### src/rtl/mem_stage_pkg.sv
// Shared CPU pipeline definitions: bus widths, field offsets, encodings and
// small helpers for the memory stage.
package mem_stage_pkg;

    localparam int unsigned EXE_MEM_W = 80;
    localparam int unsigned MEM_WB_W  = 43;

    // EXE_MEM_BUS = {en, aim, rd, sel, mem_rd, mem_wr, mem_size, mem_sext, alu_result, store_data}
    localparam int unsigned EM_STORE_DATA_LSB = 0;
    localparam int unsigned EM_ALU_RESULT_LSB = 32;
    localparam int unsigned EM_SEXT_BIT       = 64;
    localparam int unsigned EM_SIZE_LSB       = 65;
    localparam int unsigned EM_MEM_WR_BIT     = 67;
    localparam int unsigned EM_MEM_RD_BIT     = 68;
    localparam int unsigned EM_SEL_LSB        = 69;
    localparam int unsigned EM_RD_LSB         = 72;
    localparam int unsigned EM_AIM_LSB        = 77;
    localparam int unsigned EM_EN_BIT         = 79;

    // MEM_WB_BUS = {en, aim, rd, sel, w_data}
    localparam int unsigned WB_DATA_LSB = 0;
    localparam int unsigned WB_SEL_LSB  = 32;
    localparam int unsigned WB_RD_LSB   = 35;
    localparam int unsigned WB_AIM_LSB  = 40;
    localparam int unsigned WB_EN_BIT   = 42;

    typedef enum logic [1:0] {
        AimReg = 2'b00,
        AimLo  = 2'b01,
        AimHi  = 2'b10,
        AimCp0 = 2'b11
    } aim_e;

    typedef enum logic [1:0] {
        SizeByte    = 2'b00,
        SizeHalf    = 2'b01,
        SizeWord    = 2'b10,
        SizeWordAlt = 2'b11
    } mem_size_e;

    typedef enum logic [0:0] {
        StIdle = 1'b0,
        StWait = 1'b1
    } mem_state_e;

    // Everything needed to drive the data-memory request and retire the op.
    typedef struct packed {
        logic        en;
        aim_e        aim;
        logic [4:0]  rd;
        logic [2:0]  sel;
        logic        we;
        mem_size_e   size;
        logic        sext;
        logic [31:0] alu_result;
        logic [3:0]  wstrb;
        logic [31:0] wdata;
    } mem_req_t;

    function automatic logic is_misaligned(mem_size_e size, logic [1:0] addr);
        case (size)
            SizeByte: is_misaligned = 1'b0;
            SizeHalf: is_misaligned = addr[0];
            default:  is_misaligned = |addr;
        endcase
    endfunction

    function automatic logic [3:0] store_strobe(mem_size_e size, logic [1:0] addr);
        case (size)
            SizeByte: store_strobe = 4'b0001 << addr;
            SizeHalf: store_strobe = addr[1] ? 4'b1100 : 4'b0011;
            default:  store_strobe = 4'b1111;
        endcase
    endfunction

    function automatic logic [31:0] store_wdata(mem_size_e size, logic [31:0] data);
        case (size)
            SizeByte: store_wdata = {4{data[7:0]}};
            SizeHalf: store_wdata = {2{data[15:0]}};
            default:  store_wdata = data;
        endcase
    endfunction

    function automatic logic [MEM_WB_W-1:0] pack_wb(logic en, aim_e aim, logic [4:0] rd,
                                                    logic [2:0] sel, logic [31:0] data);
        pack_wb                      = '0;
        pack_wb[WB_EN_BIT]           = en;
        pack_wb[WB_AIM_LSB +: 2]     = aim;
        pack_wb[WB_RD_LSB +: 5]      = rd;
        pack_wb[WB_SEL_LSB +: 3]     = sel;
        pack_wb[WB_DATA_LSB +: 32]   = data;
    endfunction

endpackage

### src/rtl/mem_stage_if.sv
// Data-memory request/response channel between the memory stage (master)
// and the data memory (slave).
interface mem_stage_if;

    logic        dm_req;
    logic        dm_we;
    logic [31:0] dm_addr;
    logic [3:0]  dm_wstrb;
    logic [31:0] dm_wdata;
    logic        dm_ack;
    logic [31:0] dm_rdata;

    modport master (
        output dm_req,
        output dm_we,
        output dm_addr,
        output dm_wstrb,
        output dm_wdata,
        input  dm_ack,
        input  dm_rdata
    );

    modport slave (
        input  dm_req,
        input  dm_we,
        input  dm_addr,
        input  dm_wstrb,
        input  dm_wdata,
        output dm_ack,
        output dm_rdata
    );

endinterface

### src/rtl/mem_stage_load_align.sv
// Load formatter: picks the addressed byte/half lane out of the memory word
// and sign- or zero-extends it.
module load_align
    import mem_stage_pkg::*;
(
    input  logic [31:0] rdata,
    input  logic [1:0]  addr,
    input  mem_size_e   size,
    input  logic        sext,
    output logic [31:0] data
);

    logic [7:0]  byte_lane;
    logic [15:0] half_lane;

    always_comb begin
        case (addr)
            2'd0:    byte_lane = rdata[7:0];
            2'd1:    byte_lane = rdata[15:8];
            2'd2:    byte_lane = rdata[23:16];
            default: byte_lane = rdata[31:24];
        endcase
        half_lane = addr[1] ? rdata[31:16] : rdata[15:0];
    end

    always_comb begin
        case (size)
            SizeByte: data = {{24{sext & byte_lane[7]}}, byte_lane};
            SizeHalf: data = {{16{sext & half_lane[15]}}, half_lane};
            default:  data = rdata;
        endcase
    end

endmodule

### src/rtl/mem_stage.sv
// Pipeline memory stage: passes ALU ops through in one cycle and holds
// aligned loads/stores in WAIT until the data memory acknowledges.
module mem_stage
    import mem_stage_pkg::*;
(
    input  logic                 clk,
    input  logic                 rst,
    input  logic                 exe_valid,
    output logic                 mem_allowin,
    input  logic [EXE_MEM_W-1:0] EXE_MEM_BUS,
    mem_stage_if.master          dm,
    output logic                 addr_err,
    output logic [MEM_WB_W-1:0]  MEM_WB_BUS
);

    mem_state_e            state_q, state_d;
    mem_req_t              req_q, req_d;
    logic [MEM_WB_W-1:0]   wb_q, wb_d;
    logic                  addr_err_q, addr_err_d;

    logic        ex_en;
    aim_e        ex_aim;
    logic [4:0]  ex_rd;
    logic [2:0]  ex_sel;
    logic        ex_mem_rd;
    logic        ex_mem_wr;
    mem_size_e   ex_size;
    logic        ex_sext;
    logic [31:0] ex_alu_result;
    logic [31:0] ex_store_data;
    logic        ex_is_mem;
    logic        ex_misaligned;
    logic [31:0] load_data;

    assign ex_en         = EXE_MEM_BUS[EM_EN_BIT];
    assign ex_aim        = aim_e'(EXE_MEM_BUS[EM_AIM_LSB +: 2]);
    assign ex_rd         = EXE_MEM_BUS[EM_RD_LSB +: 5];
    assign ex_sel        = EXE_MEM_BUS[EM_SEL_LSB +: 3];
    assign ex_mem_rd     = EXE_MEM_BUS[EM_MEM_RD_BIT];
    assign ex_mem_wr     = EXE_MEM_BUS[EM_MEM_WR_BIT];
    assign ex_size       = mem_size_e'(EXE_MEM_BUS[EM_SIZE_LSB +: 2]);
    assign ex_sext       = EXE_MEM_BUS[EM_SEXT_BIT];
    assign ex_alu_result = EXE_MEM_BUS[EM_ALU_RESULT_LSB +: 32];
    assign ex_store_data = EXE_MEM_BUS[EM_STORE_DATA_LSB +: 32];

    assign ex_is_mem     = ex_mem_rd | ex_mem_wr;
    assign ex_misaligned = is_misaligned(ex_size, ex_alu_result[1:0]);

    load_align u_load_align (
        .rdata (dm.dm_rdata),
        .addr  (req_q.alu_result[1:0]),
        .size  (req_q.size),
        .sext  (req_q.sext),
        .data  (load_data)
    );

    always_comb begin
        state_d    = state_q;
        req_d      = req_q;
        wb_d       = wb_q;
        // Only a retiring op raises en; every other edge leaves a bubble.
        wb_d[WB_EN_BIT] = 1'b0;
        addr_err_d = 1'b0;

        case (state_q)
            StIdle: begin
                if (exe_valid) begin
                    if (!ex_is_mem) begin
                        wb_d = pack_wb(ex_en, ex_aim, ex_rd, ex_sel, ex_alu_result);
                    end else if (ex_misaligned) begin
                        addr_err_d = 1'b1;
                    end else begin
                        req_d.en         = ex_en;
                        req_d.aim        = ex_aim;
                        req_d.rd         = ex_rd;
                        req_d.sel        = ex_sel;
                        // rd+wr together is treated as a load
                        req_d.we         = ex_mem_wr & ~ex_mem_rd;
                        req_d.size       = ex_size;
                        req_d.sext       = ex_sext;
                        req_d.alu_result = ex_alu_result;
                        req_d.wstrb      = store_strobe(ex_size, ex_alu_result[1:0]);
                        req_d.wdata      = store_wdata(ex_size, ex_store_data);
                        state_d          = StWait;
                    end
                end
            end
            StWait: begin
                if (dm.dm_ack) begin
                    wb_d    = pack_wb(req_q.en, req_q.aim, req_q.rd, req_q.sel,
                                      req_q.we ? req_q.alu_result : load_data);
                    state_d = StIdle;
                end
            end
        endcase
    end

    always_ff @(posedge clk) begin
        if (rst) begin
            state_q    <= StIdle;
            req_q      <= '0;
            wb_q       <= '0;
            addr_err_q <= 1'b0;
        end else begin
            state_q    <= state_d;
            req_q      <= req_d;
            wb_q       <= wb_d;
            addr_err_q <= addr_err_d;
        end
    end

    assign mem_allowin = (state_q == StIdle);
    assign addr_err    = addr_err_q;
    assign MEM_WB_BUS  = wb_q;

    assign dm.dm_req   = (state_q == StWait);
    assign dm.dm_we    = req_q.we;
    assign dm.dm_addr  = {req_q.alu_result[31:2], 2'b00};
    assign dm.dm_wstrb = req_q.wstrb;
    assign dm.dm_wdata = req_q.wdata;

endmodule
### src/flat_wrapper.sv
// flat-port wrapper written by rule: the top's interface ports become plain ports
module mem_stage_flat import mem_stage_pkg::*;
  (clk, rst, exe_valid, mem_allowin, EXE_MEM_BUS, addr_err, MEM_WB_BUS, dm_dm_req, dm_dm_we, dm_dm_addr, dm_dm_wstrb, dm_dm_wdata, dm_dm_ack, dm_dm_rdata);
  mem_stage_if dm_i ();
  input  logic clk;
  input  logic rst;
  input  logic exe_valid;
  output logic mem_allowin;
  input  logic [EXE_MEM_W-1:0] EXE_MEM_BUS;
  output logic addr_err;
  output logic [MEM_WB_W-1:0] MEM_WB_BUS;
  output wire logic [$bits(dm_i.dm_req)-1:0] dm_dm_req;
  output wire logic [$bits(dm_i.dm_we)-1:0] dm_dm_we;
  output wire logic [$bits(dm_i.dm_addr)-1:0] dm_dm_addr;
  output wire logic [$bits(dm_i.dm_wstrb)-1:0] dm_dm_wstrb;
  output wire logic [$bits(dm_i.dm_wdata)-1:0] dm_dm_wdata;
  input wire logic [$bits(dm_i.dm_ack)-1:0] dm_dm_ack;
  input wire logic [$bits(dm_i.dm_rdata)-1:0] dm_dm_rdata;
  assign dm_dm_req = dm_i.dm_req;
  assign dm_dm_we = dm_i.dm_we;
  assign dm_dm_addr = dm_i.dm_addr;
  assign dm_dm_wstrb = dm_i.dm_wstrb;
  assign dm_dm_wdata = dm_i.dm_wdata;
  assign dm_i.dm_ack = dm_dm_ack;
  assign dm_i.dm_rdata = dm_dm_rdata;
  mem_stage u_core (.clk(clk), .rst(rst), .exe_valid(exe_valid), .mem_allowin(mem_allowin), .EXE_MEM_BUS(EXE_MEM_BUS), .dm(dm_i), .addr_err(addr_err), .MEM_WB_BUS(MEM_WB_BUS));
endmodule
### config.mk
export PLATFORM = ihp-sg13g2
export DESIGN_NAME = mem_stage_flat
export DESIGN_NICKNAME = d
export VERILOG_FILES = /design/src/rtl/mem_stage_pkg.sv /design/src/rtl/mem_stage_if.sv /design/src/rtl/mem_stage_load_align.sv /design/src/rtl/mem_stage.sv /design/src/flat_wrapper.sv
export SDC_FILE = /design/constraint.sdc
export NUM_CORES = 1
export LEC_CHECK = 0
export BUFFER_PORTS_ARGS = -buffer_cell sg13g2_buf_4
export CORE_AREA = 24 24 229 232
export DETAILED_ROUTE_END_ITERATION = 12
export DIE_AREA = 0 0 253 256
export SLEW_MARGIN = 20
export SYNTH_ARGS = -nofsm -noshare
export SYNTH_HDL_FRONTEND = slang
export SYNTH_SLANG_ARGS = --single-unit
### constraint.sdc
create_clock -name clk -period 2.3 [get_ports clk]
set_input_delay 0.46 -clock clk [delete_from_list [all_inputs] [get_ports clk]]
set_output_delay 0.46 -clock clk [all_outputs]
set_load 0.02 [all_outputs]
### Yosys cells after proc, flatten, opt, wreduce, memory -nomap -nowiden

Cells that the tools add are included.
W data, S select, Z words.

* register bits: 128
* output and inout bits: 115
* input port bits: 116
* logic and storage cells: 56

* muxes and demuxes: 18
* shift-type cells: 1
* equality and inequality tests: 7
* bitwise logic cells: 9
* reductions and logical operators: 7

Operators with widths (number)
* $mux W43: 3
* $pmux W32 S2: 2
* $pmux W43 S2: 1
* $mux W32: 1
* $pmux W8 S3: 1
* $mux W16: 1
* $pmux W4 S2: 1
* $eq A2 B1 Y1 const B: 3
* $logic_not A2 Y1: 3
* $ne A2 B2 Y1 const B: 3
* $mux W1: 5
* $not A1 Y1: 5
* $mux W4: 1
* $pmux W1 S2: 2
* $reduce_and A4 Y1: 1
* $reduce_or A4 Y1: 1
* $shl A1 B2 Y4 const A: 1
* $and A1 B1 Y1: 3
* $reduce_and A3 Y1: 1
* $eq A2 B2 Y1 const B: 1
* $reduce_or A2 Y1: 1
* $or A1 B1 Y1: 1

### Depth between registers and ports, before layout

Gate-level depths: netlist (run 1).

* depth after elaboration: 7
* depth in mapped cells: 9
* mapped depth without buffers: 5

### Cells and area by module

A second synthesis (run 1) with hierarchy kept.

* cells, all modules: 831
* area, all modules: 14239.0 um^2

Modules (own cells, without submodules)
* mem_stage: cells each 722, times used 1, area each 13078.4 um^2
* load_align: cells each 109, times used 1, area each 1160.6 um^2

### Worst setup path after synthesis (run 1)

No wires, ideal clock.

* kind: input to register
* start point: in EXE_MEM_BUS[32]
* end point: reg u_core.req_q[69] (netlist name)
* stages on the path: 9
* slack: 1.048 ns
* setup time: 0.131 ns
* data required time: 2.169 ns
* data arrival time: 1.121 ns
* buffers on the path: 4
* cells stage by stage: buf_8 > nor2_1 > nor2_2 > or2_1 > buf_4 > buf_16 > buf_16 > nand2_2 > a21oi_2

* word-level cells in the longest chain between the ends: 4

Ends and longest elaborated chain
* start: declaration: RTL line flat_wrapper.sv:9 `input logic [EXE_MEM_W-1:0] EXE_MEM_BUS;`
* $reduce_or A2 Y1: RTL line mem_stage_pkg.sv:64 `default: is_misaligned = |addr;`
* $pmux W1 S2 *: RTL line mem_stage_pkg.sv:61 `case (size)`
* $not A1 Y1 (no line) *
* $reduce_and A4 Y1 (no line) *
* end signal: assignment: RTL line mem_stage.sv:106 `req_q <= req_d;`
* end: declaration: RTL line mem_stage.sv:17 `mem_req_t req_q, req_d;`

Mark *: on every way between the ends. The rest lies on a longest branch, timed or not.
A chain may end at the register's enable or synchronous reset.

### Final worst setup path (run 1)

* start point: reg u_core.req_q[70] (netlist name)
* end point: reg u_core.wb_q[2] (netlist: u_core.MEM_WB_BUS[2])

* word-level cells in the longest chain between the ends: 5
* elaborated cells on any way between the ends: 6
* those cells by class: eq/ne: 1; mux: 4; reduce/logical: 1

Ends and longest elaborated chain
* $eq A2 B1 Y1 or $logic_not A2 Y1 (tied branches): RTL line mem_stage_load_align.sv:27 `case (size)`
* $pmux W32 S2 *: RTL line mem_stage_load_align.sv:27
* $mux W32 *: RTL line mem_stage.sv:91 `req_q.we ? req_q.alu_result : load_data);`
* $mux W43 *: RTL line mem_stage.sv:89 `if (dm.dm_ack) begin`
* $pmux W43 S2 *: RTL line mem_stage.sv:65 `case (state_q)`
* end signal: assignment: RTL line mem_stage.sv:107 `wb_q <= wb_d;`
* end: declaration: RTL line mem_stage.sv:18 `logic [MEM_WB_W-1:0] wb_q, wb_d;`

Mark *: on every way between the ends. The rest lies on a longest branch, timed or not. The select of a mux whose other input is x is not followed.

==> run metrics, run 1 <==
area post-placement 17,710 um2; core area 41,840 um2; count of cells resized by post-cts repair 0; Vias 6,973; initial antenna violation count 0; Metal3 WL post-DR 17,470 um; Worst-Margin Slew roughly 0.48 ns; Leakage 1549 nW; 1st-iter DRT viols between 400 and 500; RSZ-0062 raised after global routing no; post-synthesis cell area about 15,000 um2; TritonCTS clock tree built; top cells by area, synth dfrbpq_1 (43%), a21oi_2 (6.1%), a21oi_1 (5.3%); Post-Syn Instances between 900 and 1,000; Slew Limit Fails 0; failing checks fanout limit; WL/cell around 30 um; # diodes 0; max-fanout violation count 1; setup bufs post-CTS 0; worst vdd rail ir drop approximately 12 mV; area grow syn2layout 32.35%; Die Ht about 260 um; final routed DRC violation total 0; Clock Latency Late Sink ~0.37 ns; sequential area share after synthesis 0.4320; first-pass GRT wire length roughly 57,000 um; Arr. time, crit path approximately 1.7 ns; filler cell count in the final layout between 2,000 and 3,000; Final TNS setup 0 ns; FP Rows 54; Mean Syn Cell Area around 16 um2; die area approximately 65,000 um2; Num CTS Buffers just under 50; vias in the first global route approximately 7,500; # hold bufs at CTS 0; normalized max-slew margin 0.8097; Ports about 230; Max clock buf depth 3; Hold Crit Class in2reg; Vias/cell ~5.5; Metal2 Routed Length between 20,000 and 25,000 um; Root Buffer buf_8; GPL Wtd Cong between 0.5 and 0.6; final hold vios 0; GRT overflow 0; Post-layout nets roughly 1,400; Setup-failing EPs final 0; Final Skew 0.01170 ns; die span in x about 250 um; tap cells 0; Cell Pwr Density 357.7 nW/um2; Crit Path Max Fanout 7; detailed placement HPWL between 30,000 and 40,000 um; share of cells above drive strength 1 0.3449; Yosys cell types 36; largest area contributor in the netlist dfrbpq_1; Crit path required time between 2 and 3 ns; Routed Antenna Nets 0; Yosys reg bits approximately 130; CP endpoint kind flop; status finished, violations left; drt pass-1 iters 5; H-tree Lvls 5; CTS Sinks roughly 130; max cap viols 0; largest net degree at the start of global routing 17; max frequency between 600 and 700 MHz; Final Cycle Share 0.6398; clock-pin transition on the worst setup and hold timing paths 0.02 ns; design area a little under 20,000 um2; Synth top area share 0.4320; Total Routed Length 39,200 um; Critical Path Start Type flop; Initial Utilization 0.3470; shortest period the worst path allows 1.472 ns; I/O Buffers ~230; routed wl Metal4 ~1200 um; worst setup path category reg2reg; Ys Warns 1; GRT Total Usage 0.07954
## worst paths after layout
path	start	end	slack (ns)	cells after the start
max reg2reg	u_core.req_q[70]	u_core.MEM_WB_BUS[2]	0.83	8
min	EXE_MEM_BUS[45]	u_core.dm.dm_addr[13]	0.27	3
min reg2reg	u_core.dm.dm_wdata[7]	u_core.dm.dm_wdata[7]	0.30	2
max	u_core.req_q[70]	u_core.MEM_WB_BUS[2]	0.83	8
## metal layers
metal / share of wire / track usage / vias up
Metal3: 0.45 / 0.1284 / 129
Metal2: 0.52 / 0.1955 / 3136
Metal5: 0 / 0 / -
Metal1: - / - / 3708
Metal4: 0.031 / 0.001683 / 0
## layout make-up
class | instances | area (um2) | area share
multi-input cells | 612 | 6323 | 0.3291
flip-flops and latches | 128 | 6271 | 0.3264
repair buffers | 326 | 4032 | 0.2099
clock buffers | 49 | 1504 | 0.07830
tie cells | 130 | 943.5 | 0.04911
inverters | 25 | 137.9 | 0.007178
## cell usage in the layout, fill, tap and decap left out, types with 10 or more instances in the layout
cell type,count
a21oi_1,84
nor2_1,43
buf_8,33
dfrbpq_1,128
nand2_2,62
and2_1,19
tiehi,128
a22oi_1,17
inv_1,24
a21oi_2,61
nor3_2,16
buf_16,16
nor2_2,11
a221oi_1,11
buf_4,228
mux2_1,18
nand2_1,93
nand3_1,14
a21o_1,34
buf_1,92
nor3_1,10
nor2b_1,19
o21ai_1,75
## worst max-delay path, stage by stage, from the launching register on
cell and delay, ns:
dfrbpq_1 0.22, buf_1 0.17, buf_1 0.17, buf_1 0.19, buf_1 0.18, nand2b_1 0.14, o21ai_1 0.09, o21ai_1 0.13
o21ai_1 0.06
## flip-flops by register name (all words and copies together) (netlist names)
name                cells
u_core.dm.dm_addr      30
u_core.dm.dm_req        1
u_core.dm.dm_we         1
u_core.dm.dm_wdata     32
u_core.dm.dm_wstrb      4
u_core.addr_err         1
u_core.MEM_WB_BUS      43
u_core.req_q           16
## where the power goes
| part | internal [mW] | total (mW) | switching (mW) |
|---|---|---|---|
| clock network | 2.06 | 2.91 | 0.853 |
| registers | 3.16 | 3.22 | 0.0548 |
| logic | 0.334 | 0.745 | 0.410 |
| total | 5.55 | 6.87 | 1.32 |
## cells in the mapped netlist (all sizes together)
| cell type | instances |
|---|---|
| a21o | 34 |
| a21oi | 145 |
| a221oi | 11 |
| a22oi | 17 |
| and2 | 19 |
| and3 | 5 |
| buf | 146 |
| dfrbpq | 128 |
| inv | 25 |
| mux2 | 19 |
| nand2 | 155 |
| nand2b | 6 |
| nand3 | 14 |
| nand3b | 3 |
| nand4 | 1 |
| nor2 | 54 |
| nor2b | 21 |
| nor3 | 26 |
| nor4 | 1 |
| o21ai | 75 |
| or2 | 5 |
| or3 | 1 |
| tiehi | 1 |
| tielo | 1 |
## cell families (layout without fill, tap and decap cells)
family / count (synthesis) / after routing / share of synthesized area
DFF: 128 / 128 / 0.4320
buffers and inverters: 171 / 400 / 0.1314
and+or+nand+nor: 311 / 311 / 0.1979
other: 2 / 130 / 0.001000
AOI/OAI and AO/OA: 282 / 282 / 0.2138
muxes: 19 / 19 / 0.02388
## per-stage QoR
step	instances	hold slack [ns]	total power, mW	utilization	setup WS (ns)
2_1_floorplan	1041	0.2757	3.707	-	1.048
3_3_place_gp	1221	0.2887	3.982	0.4232	0.6642
3_5_place_dp	1221	0.2897	3.988	0.4232	0.6044
4_1_cts	1270	0.2240	6.926	0.4592	0.7911
5_1_grt	1270	0.2326	7.112	0.4592	0.6796
6_report	1270	0.2699	6.872	0.4592	0.8284
Note: power is estimated with default switching activity, not from simulation.
==> run 2, diff against run 1 <==
clock period = 1.45 ns   (was 2.3 ns; I/O delays follow)
==> run 2 against run 1 <==
Net effect: the flow still finishes with violations (fanout limit); final cell count rose by 1.3%; total power rose by 59%; worst setup slack worse by 0.69 ns; clock skew decreased by 0.0041 ns; register-to-register slack worse by 0.69 ns; global-route usage hardly changed; largest cell class unchanged; fmax increased by 12%; wire length is essentially flat; critical endpoint is now u_core.MEM_WB_BUS[8]; cell area grew 1.4%; critical path type unchanged; highest routed layer is now Metal5; clock power up 59%; first-iteration DRC count is 9.0% higher.
==> run metrics, run 2 (synthesis results as in run 1) <==
GRT Total Usage 0.07976; Num CTS Buffers 49; final hold vios 0; # diodes 0; Worst-Margin Slew approximately 0.38 ns; fin util 0.4656; worst path bufs/invs 0; Metal4 global-route usage 0; GPL Wtd Cong 0.5823; share of cells above drive strength 1 0.3613; Setup-failing EPs final 0; status finished, violations left; Ports 231; CTS Sinks between 100 and 150; initial antenna violation count 0; Clock Latency Late Sink 0.37 ns; drt pass-1 iters 4; Arr. time, crit path between 1.5 and 2 ns; most used routing layer Metal2; Final Skew roughly 0.0076 ns; WL/cell between 30 and 40 um; Critical Path Start Type flop; H-tree Lvls 5; filler cell count in the final layout around 2,500; Final Cycle Share 0.9025; core area 41,840 um2; max cap viols 0; Initial Utilization 0.3470; max FFs per register 43; commonest non-fill, non-tap cells in the layout buf_4 (232), dfrbpq_1 (128), tiehi (128), nand2_1 (93), a21oi_1 (84); count of cells resized by post-cts repair 0; Metal2 Routed Length roughly 21,000 um; CP Cell Sequence nor2b_2, nand3b_1, a22oi_1, a221oi_1, o21ai_1; multi-input logic area 6323 um2; Cell Pwr Density 562.3 nW/um2; Leakage 1537 nW; # hold bufs at CTS 0; RSZ-0062 raised after global routing no; Metal2 Use GR 0.1986; Slew Limit Fails 0; pre-CTS worst setup slack between 0.06 and 0.07 ns; crit-path leading delay family compound AO/OA/AOI/OAI gates; vias in the first global route roughly 7,400; die area ~65,000 um2; normalized max-slew margin 0.8501; CP endpoint kind flop; detailed placement HPWL around 33,000 um; GRT overflow 0; Die Ht around 260 um; design area 19,480 um2; first-pass GRT wire length between 50,000 and 60,000 um; worst setup path category reg2reg; max frequency between 700 and 800 MHz; Crit path largest cell delay between 0.3 and 0.4 ns; area post-placement around 18,000 um2; die span in x between 200 and 300 um; largest net degree at the start of global routing 17; commonest non-fill, non-tap cell in the layout buf_4; I/O Buffers approximately 230; Total Routed Length around 39,000 um; worst vdd rail ir drop about 14 mV; Metal3 WL post-DR 17,450 um; CP max-delay cell a22oi_1; routed wl Metal4 approximately 850 um; Root Buffer buf_8; 1st-iter DRT viols 438; TritonCTS clock tree built; tap cells 0; grt Metal3 use 0.1281; Hold Crit Class in2reg; Vias/cell roughly 5.4; Max clock buf depth 3; final routed DRC violation total 0; Post-layout nets roughly 1,400; clock-pin transition on the worst setup and hold timing paths about 0.020 ns; Vias between 6,000 and 7,000; area grow syn2layout 34.19%; shortest period the worst path allows 1.309 ns; FF+latch area between 6000 and 7000 um2; Final TNS setup 0 ns; Final WS setup 0.1414 ns; Crit path required time 1.69 ns; FP Rows between 50 and 60; Routed Antenna Nets 0; max-fanout violation count 1; failing checks fanout limit; setup bufs post-CTS 0; Crit Path Max Fanout 8
[run 2: worst paths after layout]
path                                  startpoint                    end  slack [ns]  depth (start not counted)
worst max register to register  u_core.req_q[36]   u_core.MEM_WB_BUS[8]        0.14                          5
worst min-delay path             EXE_MEM_BUS[55]  u_core.dm.dm_addr[23]        0.09                          3
worst max-delay path            u_core.req_q[36]   u_core.MEM_WB_BUS[8]        0.14                          5
worst min register to register  u_core.req_q[72]       u_core.req_q[72]        0.30                          2
[run 2: per-stage QoR]
step                      power (mW)  hold WS, ns  cells
final                          10.95      0.09483   1287
after global routing           11.34      0.05163   1287
after CTS                      11.01      0.05758   1287
after detailed placement       6.354       0.2912   1238
after global placement         6.342       0.2877   1238
after floorplan                5.880       0.2757   1041
[run 2: metal layers]
layer	part of all wire	vias to the layer above
Metal5	0.00084	-
Metal4	0.022	4
Metal3	0.45	119
Metal2	0.53	3110
Metal1	-	3739
[run 2: worst min-delay path, stage by stage]
cell and delay (ns):
buf_4 0.06, nand2_1 0.04, a21oi_2 0.04
[run 2: layout make-up]
| cell class | instances | area share |
|---|---|---|
| Clock buffer | 49 | 0.07722 |
| Inverter | 25 | 0.007080 |
| Multi-Input combinational cell | 612 | 0.3246 |
| Sequential cell | 128 | 0.3219 |
| Tie cell | 130 | 0.04844 |
| Timing Repair Buffer | 343 | 0.2207 |
[run 2: where the power goes]
group	total [mW]	internal, mW	switching (mW)
Clock	4.64	3.27	1.37
Combinational	1.21	0.559	0.653
Sequential	5.10	5.01	0.0878
==> run 3, diff against run 2 <==
CORE_AREA = 24 24 196 267   (was 24 24 229 232)
DIE_AREA = 0 0 220 291   (was 0 0 253 256)
SYNTH_HIERARCHICAL = 1   (was not set)
==> run 3 against run 2 <==
Net effect: the run still ends with fanout limit unresolved; via count decreased by 3.6%; non-clock buffer count decreased by 5; clock skew increased by 0.00063 ns; synthesized cell count decreased by 9.0%; wire length decreased by 2.2%; worst hold slack got worse by 0.014 ns; core utilization increased by 0.99 points; fmax decreased by 0.93%; critical endpoint is now u_core/MEM_WB_BUS[27]; highest routed layer is now Metal4.
==> run metrics, run 3 <==
top_reg_cell synth dfrbpq_1; Final Non-Filler Cells roughly 1,200; Worst-Margin Slew around 0.33 ns; Flop pwr share 0.465; first-pass GRT wire length roughly 55,000 um; Post-layout nets about 1,300; max cap viols 0; die span in x 220 um; largest family of logic cells by synthesized area simple AND/OR/NAND/NOR gates; Critical Path Start Type flop; Ys Warns 5; Initial Utilization 0.3480; failing checks fanout limit; Hold Crit Class in2reg; shortest period the worst path allows roughly 1.3 ns; TritonCTS clock tree built; Vias/cell about 5.6; max-fanout violation count 1; clock network power share 0.422; Yosys cell types 34; core area 40,920 um2; max frequency 757.1 MHz; 1st-iter DRT viols 353; WL/cell between 30 and 40 um; Net Sw Frac 0.1874; Num CTS Buffers 49; Setup-failing EPs final 0; Ports about 230; Final Power ~11 mW; commonest non-fill, non-tap cell in the layout buf_4; Crit path required time ~1.7 ns; max FFs per register 43; drt pass-1 iters 5; worst vdd rail ir drop between 10 and 15 mV; FP Rows 63; Post-Syn Instances a little over 800; Cells after DPL about 1,200; Total Routed Length approximately 38,000 um; H-tree Lvls 5; Max clock buf depth 3; leading post-synthesis cells by instance count dfrbpq_1 (128), nand2_1 (125), buf_1 (95); Final Skew ~0.0083 ns; RSZ-0062 raised after global routing no; GRT overflow 0; pre-CTS worst setup slack -0.1415 ns; final hold slack a little over 0.08 ns; initial antenna violation count 0; status finished, violations left; fin util 0.4754; clock-pin transition on the worst setup and hold timing paths around 0.030 ns; count leader, synth dfrbpq_1; Sw Pwr around 2 mW; largest net degree at the start of global routing 17; mux share of post-synthesis cell area 0.08678; design area between 15,000 and 20,000 um2; die area 64,020 um2; Vias a little under 7,000; Root Buffer buf_8; final hold vios 0; final routed DRC violation total 0; largest area contributor in the netlist dfrbpq_1; Pint a little under 9 mW; Comb power frac 0.113; Final Cycle Share 0.9110; commonest non-fill, non-tap cells in the layout buf_4 (240), tiehi (128), dfrbpq_1 (127), nand2_1 (125), mux2_1 (67); # diodes 0; Leakage ~1500 nW; GRT Total Usage 0.07953; Arr. time, crit path roughly 1.6 ns; Final TNS setup 0 ns; post-synthesis cell area 14,240 um2; tap cells 0; vias in the first global route between 7,000 and 8,000; top cells by area, synth dfrbpq_1 (44%), mux2_1 (8.5%), nand2_1 (6.4%); CTS Sinks 128; area post-placement between 15,000 and 20,000 um2; normalized max-slew margin 0.8679; Slew Limit Fails 0; I/O Buffers between 200 and 250; GPL Wtd Cong 0.5772; Crit Path Max Fanout 8; xor/xnor share of the synthesized area 0; compound-gate portion of the synthesized area 0.1692; Mean Syn Cell Area around 17 um2; Routed Antenna Nets 0; # hold bufs at CTS 0; detailed placement HPWL 31,710 um; Final WS setup 0.1291 ns; worst setup path category reg2reg; simple-gate share of the synthesized area 0.1892; area grow syn2layout 36.62%; Clock Latency Late Sink between 0.3 and 0.4 ns; sequential area share after synthesis 0.4404; Yosys reg bits roughly 130; Die Ht between 200 and 300 um; Cell Pwr Density 560.6 nW/um2; CP endpoint kind flop; share of cells above drive strength 1 0.4178; Synth top area share 0.4404
[run 3: cell types whose count changed in the layout (fill, tap and decap cells not counted), sizes merged, moves of 9 or more]
cell	previous run	this run
nand3	14	2
a221oi	11	1
inv	25	6
a22oi	17	59
and2	19	5
a21oi	145	108
nor2b	21	12
nand2	155	186
mux2	19	68
o21ai	75	9
[run 3: what timing repair did]
item	in CTS	in global routing
gates cloned	0	0
hold endpoints to repair	0	0
gates resized for setup	0	4
endpoints found under the setup margin	8	8
setup buffers	1	0
pin swaps	1	0
[run 3: worst max-delay path, stage by stage (launching register included)]
cell,delay [ns]
dfrbpq_1,0.23
buf_1,0.12
nor2_1,0.06
nand4_1,0.12
o21ai_1,0.10
buf_1,0.19
a21o_1,0.11
mux2_1,0.09
a22oi_1,0.07
a21oi_1,0.10
[run 3: area by class of cell]
cell class / count / area [um2]
Timing Repair Buffer: 338 / 4358
Sequential cell: 128 / 6272
Tie cell: 130 / 943.5
Multi-Input combinational cell: 560 / 6345
Clock buffer: 49 / 1504
Fill cell: 2419 / 21470
Inverter: 6 / 32.66
[run 3: routing by layer]
layer   wire, um  global-route usage  up-vias
Metal1         -                   -     3518
Metal2     20740              0.2031     3087
Metal3     16780              0.1230      117
Metal4       814                   0        0
Metal5         0                   0        -
[run 3: power by group through the flow]
stage          Clock (mW)  Sequential, mW  Combinational (mW)
6_report             4.60            5.07                1.24
2_1_floorplan           0            5.10               0.748
3_5_place_dp            0            5.10                1.24
3_3_place_gp            0            5.10                1.23
4_1_cts              4.66            5.07                1.25
5_1_grt              4.85            5.08                1.34
[run 3: path summary, 6_finish.rpt]
path                              start                    end  slack, ns  cells past startpoint
setup / recovery       u_core/req_q[69]  u_core/MEM_WB_BUS[27]       0.13                      9
hold / removal          EXE_MEM_BUS[42]  u_core/dm.dm_addr[10]       0.08                      3
setup reg to reg       u_core/req_q[69]  u_core/MEM_WB_BUS[27]       0.13                      9
hold reg to reg   u_core/MEM_WB_BUS[19]  u_core/MEM_WB_BUS[19]       0.30                      2
[run 3: logic make-up after synthesis]
| family | count (synthesis) |
|---|---|
| muxes | 68 |
| and+or+nand+nor | 287 |
| other | 2 |
| AOI/OAI and AO/OA | 205 |
| buffers and inverters | 141 |
| DFF | 128 |
